The PDK used here is IHP SG13G2 with a modified .lib file: the timing, capacitance and power values were changed, while the .lef, .gds and wire RC files are unchanged. All results below are for the modified .lib, and differ from what the original PDK gives.

==> src/rtl/quad_pkg.sv <==
// Shared constants and types for the quad flight-controller output stages.
package quad_pkg;
    localparam int CLK_HZ       = 50_000_000;
    localparam int FRAME_CYCLES = 1_000_000;
    localparam int MIN_PULSE    = 50_000;
    localparam int STEP         = 50;
    localparam int MAX_RATIO    = 1000;
    localparam int RATIO_W      = 13;

    typedef enum logic {
        ARMING = 1'b0,
        RUN    = 1'b1
    } esc_state_t;
endpackage

==> src/rtl/pwm_frame_timer.sv <==
// Free-running frame counter shared by fixed-period output stages.
// Flags the last cycle of a frame and pulses frame_start one cycle after cnt == 0.
module pwm_frame_timer #(
    parameter int FRAME_CYCLES = 1_000_000,
    localparam int CW = $clog2(FRAME_CYCLES)
) (
    input  logic          clk,
    input  logic          rst,
    output logic [CW-1:0] cnt,
    output logic          last_cycle,
    output logic          frame_start
);
    logic [CW-1:0] cnt_q, cnt_d;
    logic          frame_start_q, frame_start_d;

    always_comb begin
        last_cycle    = (cnt_q == CW'(FRAME_CYCLES - 1));
        cnt_d         = last_cycle ? '0 : cnt_q + 1'b1;
        frame_start_d = (cnt_q == '0);
    end

    always_ff @(posedge clk or posedge rst) begin
        if (rst) begin
            cnt_q         <= '0;
            frame_start_q <= 1'b0;
        end else begin
            cnt_q         <= cnt_d;
            frame_start_q <= frame_start_d;
        end
    end

    assign cnt         = cnt_q;
    assign frame_start = frame_start_q;
endmodule

==> src/rtl/esc_pwm_gen.sv <==
// ESC servo-style PWM generator: one command latched per frame, clamped, then
// gated by an arming sequence. Define ESC_ARM_EN to include the arming state.
module esc_pwm_gen
    import quad_pkg::*;
#(
    parameter int FRAME_CYCLES = quad_pkg::FRAME_CYCLES,
    parameter int MIN_PULSE    = quad_pkg::MIN_PULSE,
    parameter int STEP         = quad_pkg::STEP,
    parameter int MAX_RATIO    = quad_pkg::MAX_RATIO,
    parameter int ARM_FRAMES   = 100
) (
    input  logic               clk,
    input  logic               rst,
    input  logic [RATIO_W-1:0] ratio,
    input  logic               enable,
    output logic               pwm_out,
    output logic               frame_start,
    output logic               armed
);
    localparam int CW    = $clog2(FRAME_CYCLES);
    localparam int HW    = $clog2(MIN_PULSE + MAX_RATIO * STEP + 1);
    localparam int CMP_W = (CW > HW) ? CW : HW;

    logic [CW-1:0]      cnt;
    logic               last_cycle;
    logic [RATIO_W-1:0] cmd;
    esc_state_t         state_q, state_d;
    logic [HW-1:0]      high_cycles_q, high_cycles_d;
    logic               pwm_q, pwm_d;

    pwm_frame_timer #(.FRAME_CYCLES(FRAME_CYCLES)) u_timer (
        .clk         (clk),
        .rst         (rst),
        .cnt         (cnt),
        .last_cycle  (last_cycle),
        .frame_start (frame_start)
    );

`ifdef ESC_ARM_EN
    localparam int AW = $clog2(ARM_FRAMES + 1);
    logic [AW-1:0] arm_cnt_q, arm_cnt_d;

    always_ff @(posedge clk or posedge rst) begin
        if (rst) arm_cnt_q <= '0;
        else     arm_cnt_q <= arm_cnt_d;
    end

    assign armed = (state_q == RUN);
`else
    // Without arming the frame count has no effect.
    logic unused_arm_cfg;
    assign unused_arm_cfg = (ARM_FRAMES != 0);
    assign armed = 1'b1;
`endif

    always_comb begin
        state_d       = state_q;
        high_cycles_d = high_cycles_q;
        cmd           = '0;
`ifdef ESC_ARM_EN
        arm_cnt_d     = arm_cnt_q;
`endif
        if (last_cycle) begin
`ifdef ESC_ARM_EN
            if (state_q == ARMING) begin
                if (arm_cnt_q == AW'(ARM_FRAMES - 1)) state_d = RUN;
                else                                  arm_cnt_d = arm_cnt_q + 1'b1;
            end
`endif
            // Use the next state so the frame that finishes arming already follows ratio.
            if (enable && state_d == RUN)
                cmd = (ratio > RATIO_W'(MAX_RATIO)) ? RATIO_W'(MAX_RATIO) : ratio;
            high_cycles_d = HW'(MIN_PULSE) + HW'(cmd) * HW'(STEP);
        end
        pwm_d = (CMP_W'(cnt) < CMP_W'(high_cycles_q));
    end

    always_ff @(posedge clk or posedge rst) begin
        if (rst) begin
`ifdef ESC_ARM_EN
            state_q <= ARMING;
`else
            state_q <= RUN;
`endif
            high_cycles_q <= HW'(MIN_PULSE);
            pwm_q         <= 1'b0;
        end else begin
            state_q       <= state_d;
            high_cycles_q <= high_cycles_d;
            pwm_q         <= pwm_d;
        end
    end

    assign pwm_out = pwm_q;
endmodule

==> config.mk <==
export PLATFORM = ihp-sg13g2
export DESIGN_NAME = esc_pwm_gen
export DESIGN_NICKNAME = d
export VERILOG_FILES = /design/src/rtl/quad_pkg.sv /design/src/rtl/pwm_frame_timer.sv /design/src/rtl/esc_pwm_gen.sv
export SDC_FILE = /design/constraint.sdc
export NUM_CORES = 1
export LEC_CHECK = 0
export BUFFER_PORTS_ARGS = -buffer_cell sg13g2_buf_2
export CORE_MARGIN = 22
export CORE_UTILIZATION = 25
export CTS_BUF_LIST = sg13g2_buf_8
export CTS_CLUSTER_SIZE = 7
export DETAILED_ROUTE_END_ITERATION = 8
export LIB_FILES = /design/modified/sg13g2_stdcell_typ_1p20V_25C.lib
export PLACE_DENSITY_LB_ADDON = 0.12
export SYNTH_ARGS = -nofsm -noshare
export SYNTH_HDL_FRONTEND = slang
export SYNTH_HIERARCHICAL = 1
export SYNTH_SLANG_ARGS = --single-unit
==> constraint.sdc <==
create_clock -name clk -period 4.47 [get_ports clk]
set_clock_uncertainty 0.05 [all_clocks]
set_input_delay 0.447 -clock clk [delete_from_list [all_inputs] [get_ports clk]]
set_output_delay 0.447 -clock clk [all_outputs]
set_load 0.1 [all_outputs]
==> ihp-sg13g2_excerpts/config.mk <==
# From ihp-sg13g2/config.mk (excerpt)
# A value set with ?= is a default, which the design's own settings replace.
export DONT_USE_CELLS += \
sg13g2_lgcp_1 \
sg13g2_sighold \
sg13g2_slgcp_1 \
sg13g2_dfrbp_2
export CORE_MARGIN ?= 17.5
export PLACE_DENSITY ?= 0.65
export MIN_ROUTING_LAYER    ?= Metal2
export MAX_ROUTING_LAYER    ?= Metal5
==> ihp-sg13g2_excerpts/tech.lef <==
# From ihp-sg13g2/lef/sg13g2_tech.lef (excerpt)
LAYER Metal1
  TYPE ROUTING ;
  DIRECTION HORIZONTAL ;
  PITCH 0.42 ;
  WIDTH 0.16 ;
END Metal1
LAYER Metal2
  TYPE ROUTING ;
  DIRECTION VERTICAL ;
  PITCH 0.48 ;
  WIDTH 0.20 ;
END Metal2
LAYER Metal3
  TYPE ROUTING ;
  DIRECTION HORIZONTAL ;
  PITCH 0.42 ;
  WIDTH 0.20 ;
END Metal3
LAYER Metal4
  TYPE ROUTING ;
  DIRECTION VERTICAL ;
  PITCH 0.48 ;
  WIDTH 0.20 ;
END Metal4
LAYER Metal5
  TYPE ROUTING ;
  DIRECTION HORIZONTAL ;
  PITCH 0.42 ;
  WIDTH 0.20 ;
END Metal5
# From ihp-sg13g2/lef/sg13g2_stdcell.lef (excerpt)
SITE CoreSite
  CLASS CORE ;
  SIZE 0.48 BY 3.78 ;
END CoreSite
==> ihp-sg13g2_excerpts/setRC.tcl <==
# From ihp-sg13g2/setRC.tcl (excerpt)
# Resistance in kohm and capacitance in pF, per um of wire. Final timing uses extracted values instead.
set_layer_rc -layer Metal2 -resistance 2.53519E-03 -capacitance 1.69121E-04
set_layer_rc -layer Metal3 -resistance 1.54329E-03 -capacitance 1.82832E-04
set_layer_rc -layer Metal4 -resistance 6.31424E-04 -capacitance 1.66454E-04
set_layer_rc -layer Metal5 -resistance 6.84051E-04 -capacitance 8.57431E-05
set_wire_rc -signal -resistance 2.07259E-03 -capacitance 1.73072E-04
set_wire_rc -clock -resistance 2.48603E-03 -capacitance 1.44812E-04
==> ihp-sg13g2_excerpts/modified/cells.lib <==
/* modified .lib (not the original values) */
/* An excerpt, not the whole library; the values are the modified ones that the flow read. Cells:
   for some kinds of gate, the type with the most total area after synthesis of run 1. Some cells of
   the worst setup path after layout of run 1 are included. Some of that path's arcs have their
   delay table, with only the index points near the path's slews and loads. Of an arc's conditions,
   only those that set its delay on the path are kept. Further tables are examples, with their first
   few index points only. Other cells, attributes and tables are omitted. */
/* /design/modified/sg13g2_stdcell_typ_1p20V_25C.lib (modified) */
library (sg13g2_stdcell_typ_1p20V_25C) {
  delay_model : table_lookup;
  capacitive_load_unit (1,pf);
  leakage_power_unit : "1pW";
  time_unit : "1ns";
  voltage_unit : "1V";
  input_threshold_pct_fall : 50;
  input_threshold_pct_rise : 50;
  nom_voltage : 1.2;
  output_threshold_pct_fall : 50;
  output_threshold_pct_rise : 50;
  slew_lower_threshold_pct_fall : 20;
  slew_lower_threshold_pct_rise : 20;
  slew_upper_threshold_pct_fall : 80;
  slew_upper_threshold_pct_rise : 80;
  power_lut_template (POWER_7x7ds1) {
    variable_1 : input_transition_time;
    variable_2 : total_output_net_capacitance;
  }
  lu_table_template (TIMING_DELAY_7x7ds1) {
    variable_1 : input_net_transition;
    variable_2 : total_output_net_capacitance;
  }
  power_lut_template (passive_POWER_7x1ds1) {
    variable_1 : input_transition_time;
  }
  cell (sg13g2_a21oi_1) {
    area : 9.072;
    cell_leakage_power : 246.126;
    pin (Y) {
      direction : "output";
      function : "!((A1*A2)+B1)";
      timing () {
        related_pin : "A1";
        timing_sense : negative_unate;
        timing_type : combinational;
        cell_rise (TIMING_DELAY_7x7ds1) {
          index_1 ("0.0186, 0.0966");
          index_2 ("0.001, 0.0234, 0.039");
          values ( \
            "0.0501939, 0.191212, 0.287548", \
            "0.0777331, 0.225943, 0.322732" \
          );
        }
      }
    }
    pin (A1) {
      direction : "input";
      capacitance : 0.00298378;
      rise_capacitance : 0.00295606;
      fall_capacitance : 0.0030115;
    }
    pin (A2) {
      direction : "input";
      capacitance : 0.003019;
      rise_capacitance : 0.00306486;
      fall_capacitance : 0.00297313;
    }
    pin (B1) {
      direction : "input";
      capacitance : 0.00284951;
      rise_capacitance : 0.00291931;
      fall_capacitance : 0.00277971;
    }
  }
  cell (sg13g2_and4_1) {
    area : 14.5152;
    cell_leakage_power : 329.643;
    pin (X) {
      direction : "output";
      function : "(A*B*C*D)";
      timing () {
        related_pin : "A";
        timing_sense : positive_unate;
        timing_type : combinational;
        cell_rise (TIMING_DELAY_7x7ds1) {
          index_1 ("0.0186, 0.0966, 0.174");
          index_2 ("0.001, 0.0234");
          values ( \
            "0.149056, 0.257611", \
            "0.188457, 0.297911", \
            "0.220637, 0.331292" \
          );
        }
      }
    }
    pin (A) {
      direction : "input";
      capacitance : 0.00284372;
      rise_capacitance : 0.00282768;
      fall_capacitance : 0.00285977;
    }
    pin (B) {
      direction : "input";
      capacitance : 0.00299495;
      rise_capacitance : 0.00303631;
      fall_capacitance : 0.00295357;
    }
    pin (C) {
      direction : "input";
      capacitance : 0.00298943;
      rise_capacitance : 0.00304196;
      fall_capacitance : 0.00293689;
    }
    pin (D) {
      direction : "input";
      capacitance : 0.00299898;
      rise_capacitance : 0.00306284;
      fall_capacitance : 0.0029351;
    }
  }
  cell (sg13g2_buf_1) {
    area : 7.2576;
    cell_leakage_power : 264.761;
    pin (X) {
      direction : "output";
      function : "A";
      timing () {
        related_pin : "A";
        timing_sense : positive_unate;
        timing_type : combinational;
        cell_rise (TIMING_DELAY_7x7ds1) {
          index_1 ("0.0966, 0.174");
          index_2 ("0.0234, 0.039, 0.0648");
          values ( \
            "0.191012, 0.24688, 0.338803", \
            "0.218597, 0.274359, 0.366437" \
          );
        }
      }
    }
    pin (A) {
      direction : "input";
      capacitance : 0.00226339;
      rise_capacitance : 0.00229273;
      fall_capacitance : 0.00223405;
    }
  }
  cell (sg13g2_dfrbpq_1) {
    area : 48.9888;
    cell_leakage_power : 1000.61;
    pin (Q) {
      direction : "output";
      function : "IQ";
      timing () {
        related_pin : "CLK";
        timing_sense : non_unate;
        timing_type : rising_edge;
        cell_rise (TIMING_DELAY_7x7ds1) {
          index_1 ("0.0186, 0.0966, 0.174");
          index_2 ("0.001, 0.0234, 0.039");
          values ( \
            "0.218837, 0.310178, 0.370821", \
            "0.271436, 0.363583, 0.424388", \
            "0.307373, 0.39935, 0.460139" \
          );
        }
      }
    }
    pin (CLK) {
      direction : "input";
      capacitance : 0.00254811;
      rise_capacitance : 0.0027318;
      fall_capacitance : 0.00233379;
      internal_power () {
        rise_power (passive_POWER_7x1ds1) {
          index_1 ("0.0186, 0.0966, 0.174");
          values ( \
            "0.0118201, 0.0114067, 0.011435" \
          );
        }
      }
    }
    pin (D) {
      direction : "input";
      capacitance : 0.00130605;
      rise_capacitance : 0.00129677;
      fall_capacitance : 0.00131534;
    }
    pin (RESET_B) {
      direction : "input";
      capacitance : 0.00467973;
      rise_capacitance : 0.00468886;
      fall_capacitance : 0.00467211;
    }
    ff (IQ,IQN) {
      clear : "RESET_B'";
      clocked_on : "CLK";
      next_state : "D";
    }
  }
  cell (sg13g2_inv_1) {
    area : 5.4432;
    cell_leakage_power : 95.7649;
    pin (Y) {
      direction : "output";
      function : "!(A)";
      timing () {
        related_pin : "A";
        timing_sense : negative_unate;
        timing_type : combinational;
        cell_rise (TIMING_DELAY_7x7ds1) {
          index_1 ("0.0186, 0.0966");
          index_2 ("0.001, 0.0234");
          values ( \
            "0.0273511, 0.112913", \
            "0.0529784, 0.169414" \
          );
        }
      }
    }
    pin (A) {
      direction : "input";
      capacitance : 0.00263805;
      rise_capacitance : 0.00268566;
      fall_capacitance : 0.00259045;
    }
  }
  cell (sg13g2_mux2_1) {
    area : 18.144;
    cell_leakage_power : 298.07;
    pin (X) {
      direction : "output";
      function : "(!S*A0)+(S*A1)";
      timing () {
        related_pin : "S";
        timing_sense : negative_unate;
        timing_type : combinational;
        when : "(A0 * !A1)";
        cell_fall (TIMING_DELAY_7x7ds1) {
          index_1 ("0.0186, 0.0966, 0.174");
          index_2 ("0.001, 0.0234");
          values ( \
            "0.174645, 0.257902", \
            "0.21671, 0.299876", \
            "0.243515, 0.326533" \
          );
        }
      }
    }
    pin (A0) {
      direction : "input";
      capacitance : 0.00283616;
      rise_capacitance : 0.00287947;
      fall_capacitance : 0.00279284;
    }
    pin (A1) {
      direction : "input";
      capacitance : 0.0029423;
      rise_capacitance : 0.00298544;
      fall_capacitance : 0.00289917;
    }
    pin (S) {
      direction : "input";
      capacitance : 0.00515132;
      rise_capacitance : 0.00519852;
      fall_capacitance : 0.00510411;
    }
  }
  cell (sg13g2_nand2_1) {
    area : 7.2576;
    cell_leakage_power : 105.619;
    pin (Y) {
      direction : "output";
      function : "!(A*B)";
    }
    pin (A) {
      direction : "input";
      capacitance : 0.00349198;
      rise_capacitance : 0.00354244;
      fall_capacitance : 0.00344151;
    }
    pin (B) {
      direction : "input";
      capacitance : 0.00360353;
      rise_capacitance : 0.0037462;
      fall_capacitance : 0.00346084;
    }
  }
  cell (sg13g2_nand2b_1) {
    area : 9.072;
    pin (Y) {
      direction : "output";
      function : "!(!A_N*B)";
      timing () {
        related_pin : "B";
        timing_sense : negative_unate;
        timing_type : combinational;
        cell_fall (TIMING_DELAY_7x7ds1) {
          index_1 ("0.174, 0.3294, 0.6408");
          index_2 ("0.001, 0.0234");
          values ( \
            "0.113139, 0.298247", \
            "0.141011, 0.374655", \
            "0.178312, 0.493887" \
          );
        }
      }
    }
    pin (A_N) {
      direction : "input";
      capacitance : 0.00271304;
      rise_capacitance : 0.00274924;
      fall_capacitance : 0.00267683;
    }
    pin (B) {
      direction : "input";
      capacitance : 0.0036607;
      rise_capacitance : 0.00380389;
      fall_capacitance : 0.00351752;
    }
  }
  cell (sg13g2_nor2_1) {
    area : 7.2576;
    cell_leakage_power : 216.43;
    pin (Y) {
      direction : "output";
      function : "!(A+B)";
      internal_power () {
        related_pin : "B";
        rise_power (POWER_7x7ds1) {
          index_1 ("0.0186, 0.0966");
          index_2 ("0.001, 0.0234");
          values ( \
            "0.00163174, 0.00193694", \
            "0.00157081, 0.00175191" \
          );
        }
      }
    }
    pin (A) {
      direction : "input";
      capacitance : 0.00395288;
      rise_capacitance : 0.00391583;
      fall_capacitance : 0.00398993;
    }
    pin (B) {
      direction : "input";
      capacitance : 0.00379478;
      rise_capacitance : 0.0038906;
      fall_capacitance : 0.00369894;
    }
  }
  cell (sg13g2_nor4_1) {
    area : 10.8864;
    pin (Y) {
      direction : "output";
      function : "!(A+B+C+D)";
      timing () {
        related_pin : "A";
        timing_sense : negative_unate;
        timing_type : combinational;
        cell_fall (TIMING_DELAY_7x7ds1) {
          index_1 ("0.3294, 0.6408");
          index_2 ("0.001, 0.0234");
          values ( \
            "0.110576, 0.218409", \
            "0.149651, 0.299852" \
          );
        }
      }
    }
    pin (A) {
      direction : "input";
      capacitance : 0.00388277;
      rise_capacitance : 0.00383812;
      fall_capacitance : 0.00392742;
    }
    pin (B) {
      direction : "input";
      capacitance : 0.0039039;
      rise_capacitance : 0.00389203;
      fall_capacitance : 0.00391576;
    }
    pin (C) {
      direction : "input";
      capacitance : 0.00386403;
      rise_capacitance : 0.00388202;
      fall_capacitance : 0.00384602;
    }
    pin (D) {
      direction : "input";
      capacitance : 0.00368237;
      rise_capacitance : 0.0038018;
      fall_capacitance : 0.00356295;
    }
  }
  cell (sg13g2_nor4_2) {
    area : 21.7728;
    pin (Y) {
      direction : "output";
      function : "!(A+B+C+D)";
      timing () {
        related_pin : "A";
        timing_sense : negative_unate;
        timing_type : combinational;
        cell_rise (TIMING_DELAY_7x7ds1) {
          index_1 ("0.0966, 0.174");
          index_2 ("0.001, 0.0468, 0.078");
          values ( \
            "0.131194, 0.395635, 0.573276", \
            "0.147181, 0.414388, 0.59223" \
          );
        }
      }
    }
    pin (A) {
      direction : "input";
      capacitance : 0.00748654;
      rise_capacitance : 0.00740006;
      fall_capacitance : 0.00757302;
    }
    pin (B) {
      direction : "input";
      capacitance : 0.00743231;
      rise_capacitance : 0.00740975;
      fall_capacitance : 0.00745485;
    }
    pin (C) {
      direction : "input";
      capacitance : 0.00737368;
      rise_capacitance : 0.0074102;
      fall_capacitance : 0.00733716;
    }
    pin (D) {
      direction : "input";
      capacitance : 0.00719416;
      rise_capacitance : 0.00743428;
      fall_capacitance : 0.00695404;
    }
  }
  cell (sg13g2_o21ai_1) {
    area : 9.072;
    cell_leakage_power : 198.825;
    pin (Y) {
      direction : "output";
      function : "!((A1+A2)*B1)";
      timing () {
        related_pin : "A2";
        timing_sense : negative_unate;
        timing_type : combinational;
        cell_rise (TIMING_DELAY_7x7ds1) {
          index_1 ("0.3294, 0.6408, 1.263");
          index_2 ("0.001, 0.0234, 0.039");
          values ( \
            "0.146626, 0.372582, 0.49399", \
            "0.193221, 0.482074, 0.625827", \
            "0.260791, 0.638992, 0.820377" \
          );
        }
      }
    }
    pin (A1) {
      direction : "input";
      capacitance : 0.00428187;
      rise_capacitance : 0.00439951;
      fall_capacitance : 0.00416423;
    }
    pin (A2) {
      direction : "input";
      capacitance : 0.00424256;
      rise_capacitance : 0.00447998;
      fall_capacitance : 0.00400515;
    }
    pin (B1) {
      direction : "input";
      capacitance : 0.00407623;
      rise_capacitance : 0.00419052;
      fall_capacitance : 0.00396194;
    }
  }
  cell (sg13g2_or4_1) {
    area : 14.5152;
    cell_leakage_power : 332.612;
    pin (X) {
      direction : "output";
      function : "(A+B+C+D)";
      timing () {
        related_pin : "A";
        timing_sense : positive_unate;
        timing_type : combinational;
        cell_rise (TIMING_DELAY_7x7ds1) {
          index_1 ("0.0186, 0.0966, 0.174");
          index_2 ("0.001, 0.0234, 0.039");
          values ( \
            "0.0857885, 0.174233, 0.230348", \
            "0.1405, 0.22875, 0.284884", \
            "0.178307, 0.268125, 0.324054" \
          );
        }
      }
    }
    pin (A) {
      direction : "input";
      capacitance : 0.00289839;
      rise_capacitance : 0.00291314;
      fall_capacitance : 0.00288364;
    }
    pin (B) {
      direction : "input";
      capacitance : 0.00279681;
      rise_capacitance : 0.00283612;
      fall_capacitance : 0.00275751;
    }
    pin (C) {
      direction : "input";
      capacitance : 0.00276012;
      rise_capacitance : 0.00281721;
      fall_capacitance : 0.00270303;
    }
    pin (D) {
      direction : "input";
      capacitance : 0.00266816;
      rise_capacitance : 0.00278496;
      fall_capacitance : 0.00255137;
    }
  }
  cell (sg13g2_tiehi) {
    area : 7.2576;
    cell_leakage_power : 112.068;
    pin (L_HI) {
      direction : "output";
      function : "1";
    }
  }
  cell (sg13g2_xnor2_1) {
    area : 14.5152;
    cell_leakage_power : 257.092;
    pin (Y) {
      direction : "output";
      function : "!(A^B)";
      timing () {
        related_pin : "B";
        timing_sense : non_unate;
        timing_type : combinational;
        cell_rise (TIMING_DELAY_7x7ds1) {
          index_1 ("0.0966, 0.174, 0.3294, 0.6408");
          index_2 ("0.001, 0.0234, 0.039");
          values ( \
            "0.129755, 0.371904, 0.527242", \
            "0.160282, 0.430855, 0.58786", \
            "0.201598, 0.534057, 0.705554", \
            "0.257713, 0.692243, 0.901801" \
          );
        }
      }
      internal_power () {
        related_pin : "B";
        rise_power (POWER_7x7ds1) {
          index_1 ("0.0186, 0.0966, 0.174");
          index_2 ("0.001, 0.0234, 0.039");
          values ( \
            "0.00922741, 0.00918906, 0.00897971", \
            "0.00883627, 0.00901914, 0.0089747", \
            "0.00884274, 0.00903531, 0.00897152" \
          );
        }
      }
    }
    pin (A) {
      direction : "input";
      capacitance : 0.00657749;
      rise_capacitance : 0.00661633;
      fall_capacitance : 0.00653866;
    }
    pin (B) {
      direction : "input";
      capacitance : 0.00595332;
      rise_capacitance : 0.00597824;
      fall_capacitance : 0.0059284;
    }
  }
}
Results with the modified .lib:
# Cells and area after synthesis of run 1, for the excerpt's cell types
# synth_cells_by_type
cell	count	area_um2
dfrbpq_1	38	1861.6
xnor2_1	42	609.6
nor2_1	56	406.4
o21ai_1	42	381.0
nand2_1	46	333.8
a21oi_1	30	272.2
mux2_1	15	272.2
nor4_1	18	196.0
inv_1	32	174.2
buf_1	22	159.7
nand2b_1	13	117.9
and4_1	7	101.6
nor4_2	4	87.1
or4_1	6	87.1
tiehi	1	7.3
other types (20)	177	2011.7
total	549	7079.3

# Cell delays on the worst setup path of the routed design of run 1
# Extracted parasitics: loads include the wires, and delays are computed at the effective capacitance, not at the whole load.
# layout_launch
path_type	input-to-reg
input_arrival_ns	0.4470
# layout_path_arcs
cell	arc	edge_in_out	input_wire_delay_ns	input_transition_ns	fanout	load_pF	arc_delay_ns
buf_2	A -> X	rise -> rise	0.0000	0.0001	7	0.0379	0.1322
buf_1	A -> X	rise -> rise	0.0004	0.1096	6	0.0320	0.2264
nand2b_1	B -> Y	rise -> fall	0.0001	0.1746	2	0.0100	0.1875
xnor2_1	B -> Y	fall -> rise	0.0001	0.1276	1	0.0044	0.1804
nand3_1	C -> Y	rise -> fall	0.0000	0.1436	4	0.0187	0.3134
nand2_1	B -> Y	fall -> rise	0.0003	0.2829	1	0.0075	0.1732
xnor2_1	A -> Y	rise -> rise	0.0000	0.1304	4	0.0212	0.3726
xnor2_1	B -> Y	rise -> rise	0.0002	0.3795	5	0.0251	0.5791
nor4_1	A -> Y	rise -> fall	0.0003	0.4801	1	0.0088	0.1740
nor4_2	A -> Y	fall -> rise	0.0001	0.1214	3	0.0158	0.2221
nand3_1	A -> Y	rise -> fall	0.0002	0.1833	5	0.0310	0.4538
o21ai_1	A2 -> Y	fall -> rise	0.0006	0.4448	1	0.0064	0.2234
mux2_1	S -> X	rise -> fall	0.0000	0.1711	1	0.0032	0.2506
nand2b_1	A_N -> Y	fall -> fall	0.0000	0.0455	1	0.0026	0.1209
# layout_capture
t_arrival_ns	4.0591
t_required_ns	4.4721
path_slack_ns	0.4130

Results with the modified .lib:
==> results of run 1 <==
-- routing by layer --
layer	vias up	part of all wire [%]	global-route usage (%)
Metal1	2028	-	-
Metal2	1794	53	12.2
Metal3	55	45	7.72
Metal4	0	2.0	0.0791
Metal5	-	0	0
-- Yosys cell counts, types with 16 or more instances --
cell	count	share of area, %
a21oi_1	30	3.8
nor2_1	56	5.7
nand2_1	46	4.7
dfrbpq_1	38	26
nand3_1	21	2.7
nand4_1	16	2.5
nor2b_1	16	2.1
inv_1	32	2.5
nor3_1	25	3.2
nor4_1	18	2.8
xnor2_1	42	8.6
buf_1	22	2.3
o21ai_1	42	5.4
-- sequential cells by signal (all words and copies together) (netlist names) --
register,cells
u_timer/cnt,20
high_cycles_q,16
pwm_out,1
u_timer/frame_start,1
-- critical path, cell delays in order --
cell and delay [ns]:
buf_2 0.13, buf_1 0.23, nand2b_1 0.19, xnor2_1 0.18, nand3_1 0.31, nand2_1 0.17, xnor2_1 0.37, xnor2_1 0.58
nor4_1 0.17, nor4_2 0.22, nand3_1 0.45, o21ai_1 0.22, mux2_1 0.25, nand2b_1 0.12
-- kinds of logic (layout without fill, tap and decap cells) --
kind of cell	after synthesis	after routing	share of synthesized area, %
other cells	1	1	0.103
mux	15	15	3.84
buf+inv	69	108	7.89
compound gates	103	103	14.8
xor+xnor	56	56	11.5
flops	38	38	26.3
simple gates	267	267	35.6
-- final cells by class --
| cell class | instances | area, sq um | area share, % |
|---|---|---|---|
| clock inverter | 2 | 10.9 | 0.147 |
| clock buffer | 9 | 212 | 2.86 |
| timing repair buffer | 64 | 495 | 6.67 |
| multi-input combinational | 441 | 4650 | 62.7 |
| inverter | 33 | 181 | 2.44 |
| sequential | 38 | 1860 | 25.1 |
| tie | 1 | 7.26 | 0.0978 |
-- metrics by stage --
stage	instance area [sq um]	utilization, %
floorplan	7080	-
global placement	7200	25.8
detailed placement	7200	25.8
CTS	7420	26.6
global route	7420	26.6
finish	7420	26.6
-- how the worst min path moves through the flow --
stage | endpoint | slack (ns)
3_3_place_gp | high_cycles_q[1] | 0.35
6_report | high_cycles_q[1] | 0.36
2_1_floorplan | high_cycles_q[1] | 0.32
3_5_place_dp | high_cycles_q[1] | 0.35
5_1_grt | high_cycles_q[1] | 0.40
4_1_cts | high_cycles_q[1] | 0.36
-- power groups by stage --
stage	combinational (uW)	clock (uW)	sequential, uW
finish	155	236	480
global route	173	255	479
detailed placement	155	0	485
global placement	156	0	485
CTS	155	240	479
floorplan	123	0	484
==> results.md, run 1 <==
- Status: complete, no violations
- Core Area: 27900 sq um
- Post-route setup slack: 0.413 ns
- CTS Buf Count: 9
- Hold Slack: 0.363 ns
- Worst EP required: 4.47 ns
- Clock Latency Late Sink: 0.23 ns
- Share of layout cells above drive strength 1: 6.29%
- Routed WL: 15.9 mm
- Startpoint types: input port
- RSZ-0062 raised after global routing: no
- Cells after Synth: 549
- Register-to-register setup slack: 1.98 ns
- Switching pwr: 189 uW
- Clock share of power: 27.1%
- Power Density: 117 nW/um^2
- CP endpoint: high_cycles_q[14]
- Global Route Usage Sum: 4.88%
- Post-route ant nets: 0
- Max-fanout violation count: 0
- Tightest Pin Transition: 0.698 ns
- Die H: 212 um
- CP arrival: 4.06 ns
- Max frequency: 246 MHz
- Combinational Power Share: 17.8%
- Slew margin rel.: 72.2%
- Tcrit/Tclk final: 90.8%
- Area Overhead vs Synth: 4.82%
- Slew Limit Fails: 0
- Yosys warns: 4
- Fin cells: 588
- Final Power: 870 uW
- Io pins: 19
- CTS tree: done
- Die ar.: 45100 sq um
- Hold depth: 2
- Die X: 212 um
- Number of I/O port buffers: 17
- Critical R2R Launch: u_timer/cnt[16]
- PostCTS Resize Cnt: 0
- Fill cells: 1987
- Final Hold Fails: 0
- Syn_nets: 565
- Seq pwr share: 55.1%
- Crit Reg-Reg Endpoint: high_cycles_q[1]
- LEAKAGE: 2.50 uW
- Worst setup startpoint: ratio[4]
- Clock buffer depth: 2
- Post-Syn Area: 7080 sq um
- Initial core utilization: 25.3%
- Worst hold path type: reg -> reg
- GP Congestion: 0.494
- Initial antenna violation count: 0
- CTS clk-pin slew, worst paths: 0.03 ns
- P_int: 678 uW
- DR WL Metal4: 323 um
- Worst setup EP type: flop
- R2R cell count: 7
- Metal2 wire length: 8.43 mm
- Endpoints failing setup: 0
- First-pass GRT wire length: 25.9 mm
- Hold Startpoint: high_cycles_q[1]
- DR WL/cell: 27.1 um
- CTS HTree Levels: 3
- Num rows: 44
- #FFs+latches synth: 38
- Vias: 3877
- Setup tns final: 0 ns
- Most common cell after layout, fill and taps aside: nor2_1
- Switching Fraction: 21.8%
- CP Max Fanout: 7
- Sequential area share after synthesis: 26.3%
- Syn avg cell area: 12.9 sq um
- Synth unique cells: 35
- Clock sinks: 38
- Number of DRC markers in iteration 0: 234
- Setup repair bufs after CTS: 0
- CP Class: in -> reg
- Clock period minus worst slack: 4.06 ns
- Nets: 604
- DP Worst Slack: 0.161 ns
- Gr ovfl total: 0
- Total placed cells including tap cells: 577
- Largest net degree at the start of global routing: 9
- ANT cells: 0
- Vias in the first global route: 4001
- Root Buffer: buf_8
- Tap cells: 0
- Max-cap viol count: 0
- Most frequent cells in the layout: 56 x nor2_1, 47 x buf_1, 46 x nand2_1, 42 x o21ai_1, 42 x xnor2_1
- DRC Markers: 0
- Hold buffers post-CTS: 0
- Routed vias/inst: 6.59
- IR drop worst, VDD: 0.710 mV
- Ys flop type: dfrbpq_1
- DPL Wire Length: 13.0 mm
- TritonRoute pass-1 iters: 4
- Metal3 Wirelength: 7.19 mm
Power figures use the tool's default switching activity.
==> inputs of run 2 (changes only) <==
Settings changed: GPL_TIMING_DRIVEN set to 0.
Results with the modified .lib:
==> run 2 against run 1 <==
Combinational power up 6%. Utilization up 0.70 points. Worst hold slack better by 0.0023 ns. Critical path depth is 4 higher. Non-clock buffer count grew 12. Die area unchanged. Register-to-register slack got worse by 0.28 ns. Via count rose by 0.85%. Global-route usage grew 0.12 points. Sequential share of layout area is 0.65 points lower. Fmax is 0.46% lower. Critical endpoint unchanged.
==> results.md, run 2 (same netlist as run 1, synthesis figures left out) <==
- Status: complete, no violations (unchanged)
- Worst Hold Path EP: high_cycles_q[1] (unchanged)
- Num rows: 44 (unchanged)
- Multi-input gate area: 4660 sq um (was 4650 sq um)
- Slew margin rel.: 72.5% (was 72.2%)
- Hold Slack: 0.365 ns (was 0.363 ns)
- Clock Latency Late Sink: 0.23 ns (about the same)
- DR WL Metal4: 424 um (was 323 um)
- Number of I/O port buffers: 10 (was 17)
- Nets: 616 (was 604)
- Vias in the first global route: 4033 (was 4001)
- Post-route setup slack: 0.394 ns (was 0.413 ns)
- Tap cells: 0 (unchanged)
- Die X: 212 um (unchanged)
- R2R cell count: 8 (was 7)
- Slew Limit Fails: 0 (unchanged)
- Hold Startpoint: high_cycles_q[1] (unchanged)
- Share of layout cells above drive strength 1: 7.67% (was 6.29%)
- Tightest Pin Transition: 0.689 ns (was 0.698 ns)
- Sequential Area: 1860 sq um (unchanged)
- Final Power: 879 uW (was 870 uW)
- CP arrival: 4.07 ns (was 4.06 ns)
- Post-layout util: 27.3% (was 26.6%)
- Hold depth: 2 (unchanged)
- Max-fanout violation count: 0 (unchanged)
- Power Density: 115 nW/um^2 (was 117 nW/um^2)
- DR WL/cell: 27.7 um (was 27.1 um)
- Hold buffers post-CTS: 0 (unchanged)
- LEAKAGE: 2.49 uW (was 2.50 uW)
- Worst setup EP type: flop (unchanged)
- Fill cells: 1973 (was 1987)
- Die ar.: 45100 sq um (unchanged)
- Root Buffer: buf_8 (unchanged)
- DP Worst Slack: -0.0370 ns (was 0.161 ns)
- CP Max Fanout: 8 (was 7)
- Metal2 wire length: 8.21 mm (was 8.43 mm)
- Global Route Usage Sum: 5.00% (was 4.88%)
- CTS clk-pin slew, worst paths: 0.03 ns (about the same)
- Most common cell after layout, fill and taps aside: nor2_1 (unchanged)
- Initial antenna violation count: 0 (unchanged)
- Design area: 7620 sq um (was 7420 sq um)
- Critical R2R Launch: u_timer/cnt[6] (was u_timer/cnt[16])
- CP Class: in -> reg (unchanged)
- Largest net degree at the start of global routing: 9 (unchanged)
- Initial core utilization: 25.3% (unchanged)
- Max-cap viol count: 0 (unchanged)
- Number of DRC markers in iteration 0: 222 (was 234)
- TritonRoute pass-1 iters: 4 (unchanged)
- Core Area: 27900 sq um (unchanged)
- Startpoint types: input port (unchanged)
- Max frequency: 245 MHz (was 246 MHz)
- Crit Reg-Reg Endpoint: high_cycles_q[4] (was high_cycles_q[1])
- CTS tree: done (unchanged)
- Routed vias/inst: 6.52 (was 6.59)
- Max reg flops: 20 (unchanged)
- DPL Wire Length: 13.6 mm (was 13.0 mm)
- Post-route ant nets: 0 (unchanged)
- Metal3 Wirelength: 7.99 mm (was 7.19 mm)
- Die H: 212 um (unchanged)
- Clock sinks: 38 (unchanged)
- Clock period minus worst slack: 4.08 ns (was 4.06 ns)
- RSZ-0062 raised after global routing: no (unchanged)
- Routed WL: 16.6 mm (was 15.9 mm)
- First-pass GRT wire length: 26.2 mm (was 25.9 mm)
- Most frequent cells in the layout: 56 x nor2_1, 51 x buf_1, 45 x nand2_1, 42 x o21ai_1, 42 x xnor2_1 (was 56 x nor2_1, 47 x buf_1, 46 x nand2_1, 42 x o21ai_1, 42 x xnor2_1)
- Register-to-register setup slack: 1.70 ns (was 1.98 ns)
- GP Congestion: 0.487 (was 0.494)
- IR drop worst, VDD: 1.76 mV (was 0.710 mV)
- Final Hold Fails: 0 (unchanged)
- CTS Buf Count: 9 (unchanged)
- Clock buffer depth: 2 (unchanged)
- Worst hold path type: reg -> reg (unchanged)
- Endpoints failing setup: 0 (unchanged)
- Vias: 3910 (was 3877)
- Gr ovfl total: 0 (unchanged)
- Io pins: 19 (unchanged)
- Tcrit/Tclk final: 91.2% (was 90.8%)
- DRC Markers: 0 (unchanged)
- ANT cells: 0 (unchanged)
- Area post-placement: 7370 sq um (was 7200 sq um)
- CTS HTree Levels: 3 (unchanged)
- Worst EP required: 4.47 ns (about the same)
- Area Overhead vs Synth: 7.59% (was 4.82%)
run 2: changes by cell type in the layout (fill, tap and decap cells not counted):
cell / delta
buf_4: +6
buf_8: +4
buf_1: +4
nand2_2: +1
nand2_1: -1
buf_2: -2
run 2: repair_timing:
action	4_1_cts	5_1_grt
setup buffers	0	2
setup endpoints to repair	0	4
gates resized for setup	0	1
run 2: routing by layer:
layer	part of all wire, %	vias up	track usage (%)
Metal5	0	-	0
Metal4	2.6	0	0.0593
Metal3	48	79	8.62
Metal2	49	1782	11.6
Metal1	-	2049	-
run 2: where the power goes:
| part | switching (uW) | internal (uW) |
|---|---|---|
| clock network | 88.6 | 144 |
| logic | 102 | 62.9 |
| registers | 0.804 | 479 |
| total | 191 | 685 |
run 2: cell type report:
class / count / share of cell area, %
inverters: 33 / 2.38
multi-input cells: 441 / 61.1
repair buffers: 40 / 4.07
flip-flops and latches: 38 / 24.4
clock inverters: 2 / 0.143
clock buffers: 9 / 2.79
plain buffers: 36 / 4.95
tie cells: 1 / 0.0953
run 2: worst max path at each step:
stage                   start                 to  slack, ns  cells after the start
floorplan            ratio[1]  high_cycles_q[14]       0.77                     15
global placement    ratio[10]  high_cycles_q[14]       0.14                     16
detailed placement  ratio[10]  high_cycles_q[14]      -0.04                     18
CTS                 ratio[10]  high_cycles_q[14]       0.21                     18
global route        ratio[10]  high_cycles_q[14]        0.1                     18
finish              ratio[10]  high_cycles_q[14]       0.39                     18
run 2: metrics by stage:
| stage | instances | TNS (ns) |
|---|---|---|
| after floorplan | 549 | 0 |
| after global placement | 559 | 0 |
| after detailed placement | 587 | -0.0370 |
| after CTS | 598 | 0 |
| after global routing | 600 | 0 |
| final | 600 | 0 |
run 2: worst max-delay path, cell delays in order:
cell      delay, ns
buf_2          0.11
nor3_2         0.16
buf_1          0.33
nand2_2        0.41
nor2_1         0.13
buf_1          0.17
buf_1          0.30
a221oi_1       0.14
buf_1          0.22
a21oi_1        0.11
a22oi_1        0.14
o21ai_1        0.17
xnor2_1        0.33
nand3_1        0.22
buf_4          0.17
o21ai_1        0.13
mux2_1         0.25
nand2b_1       0.13
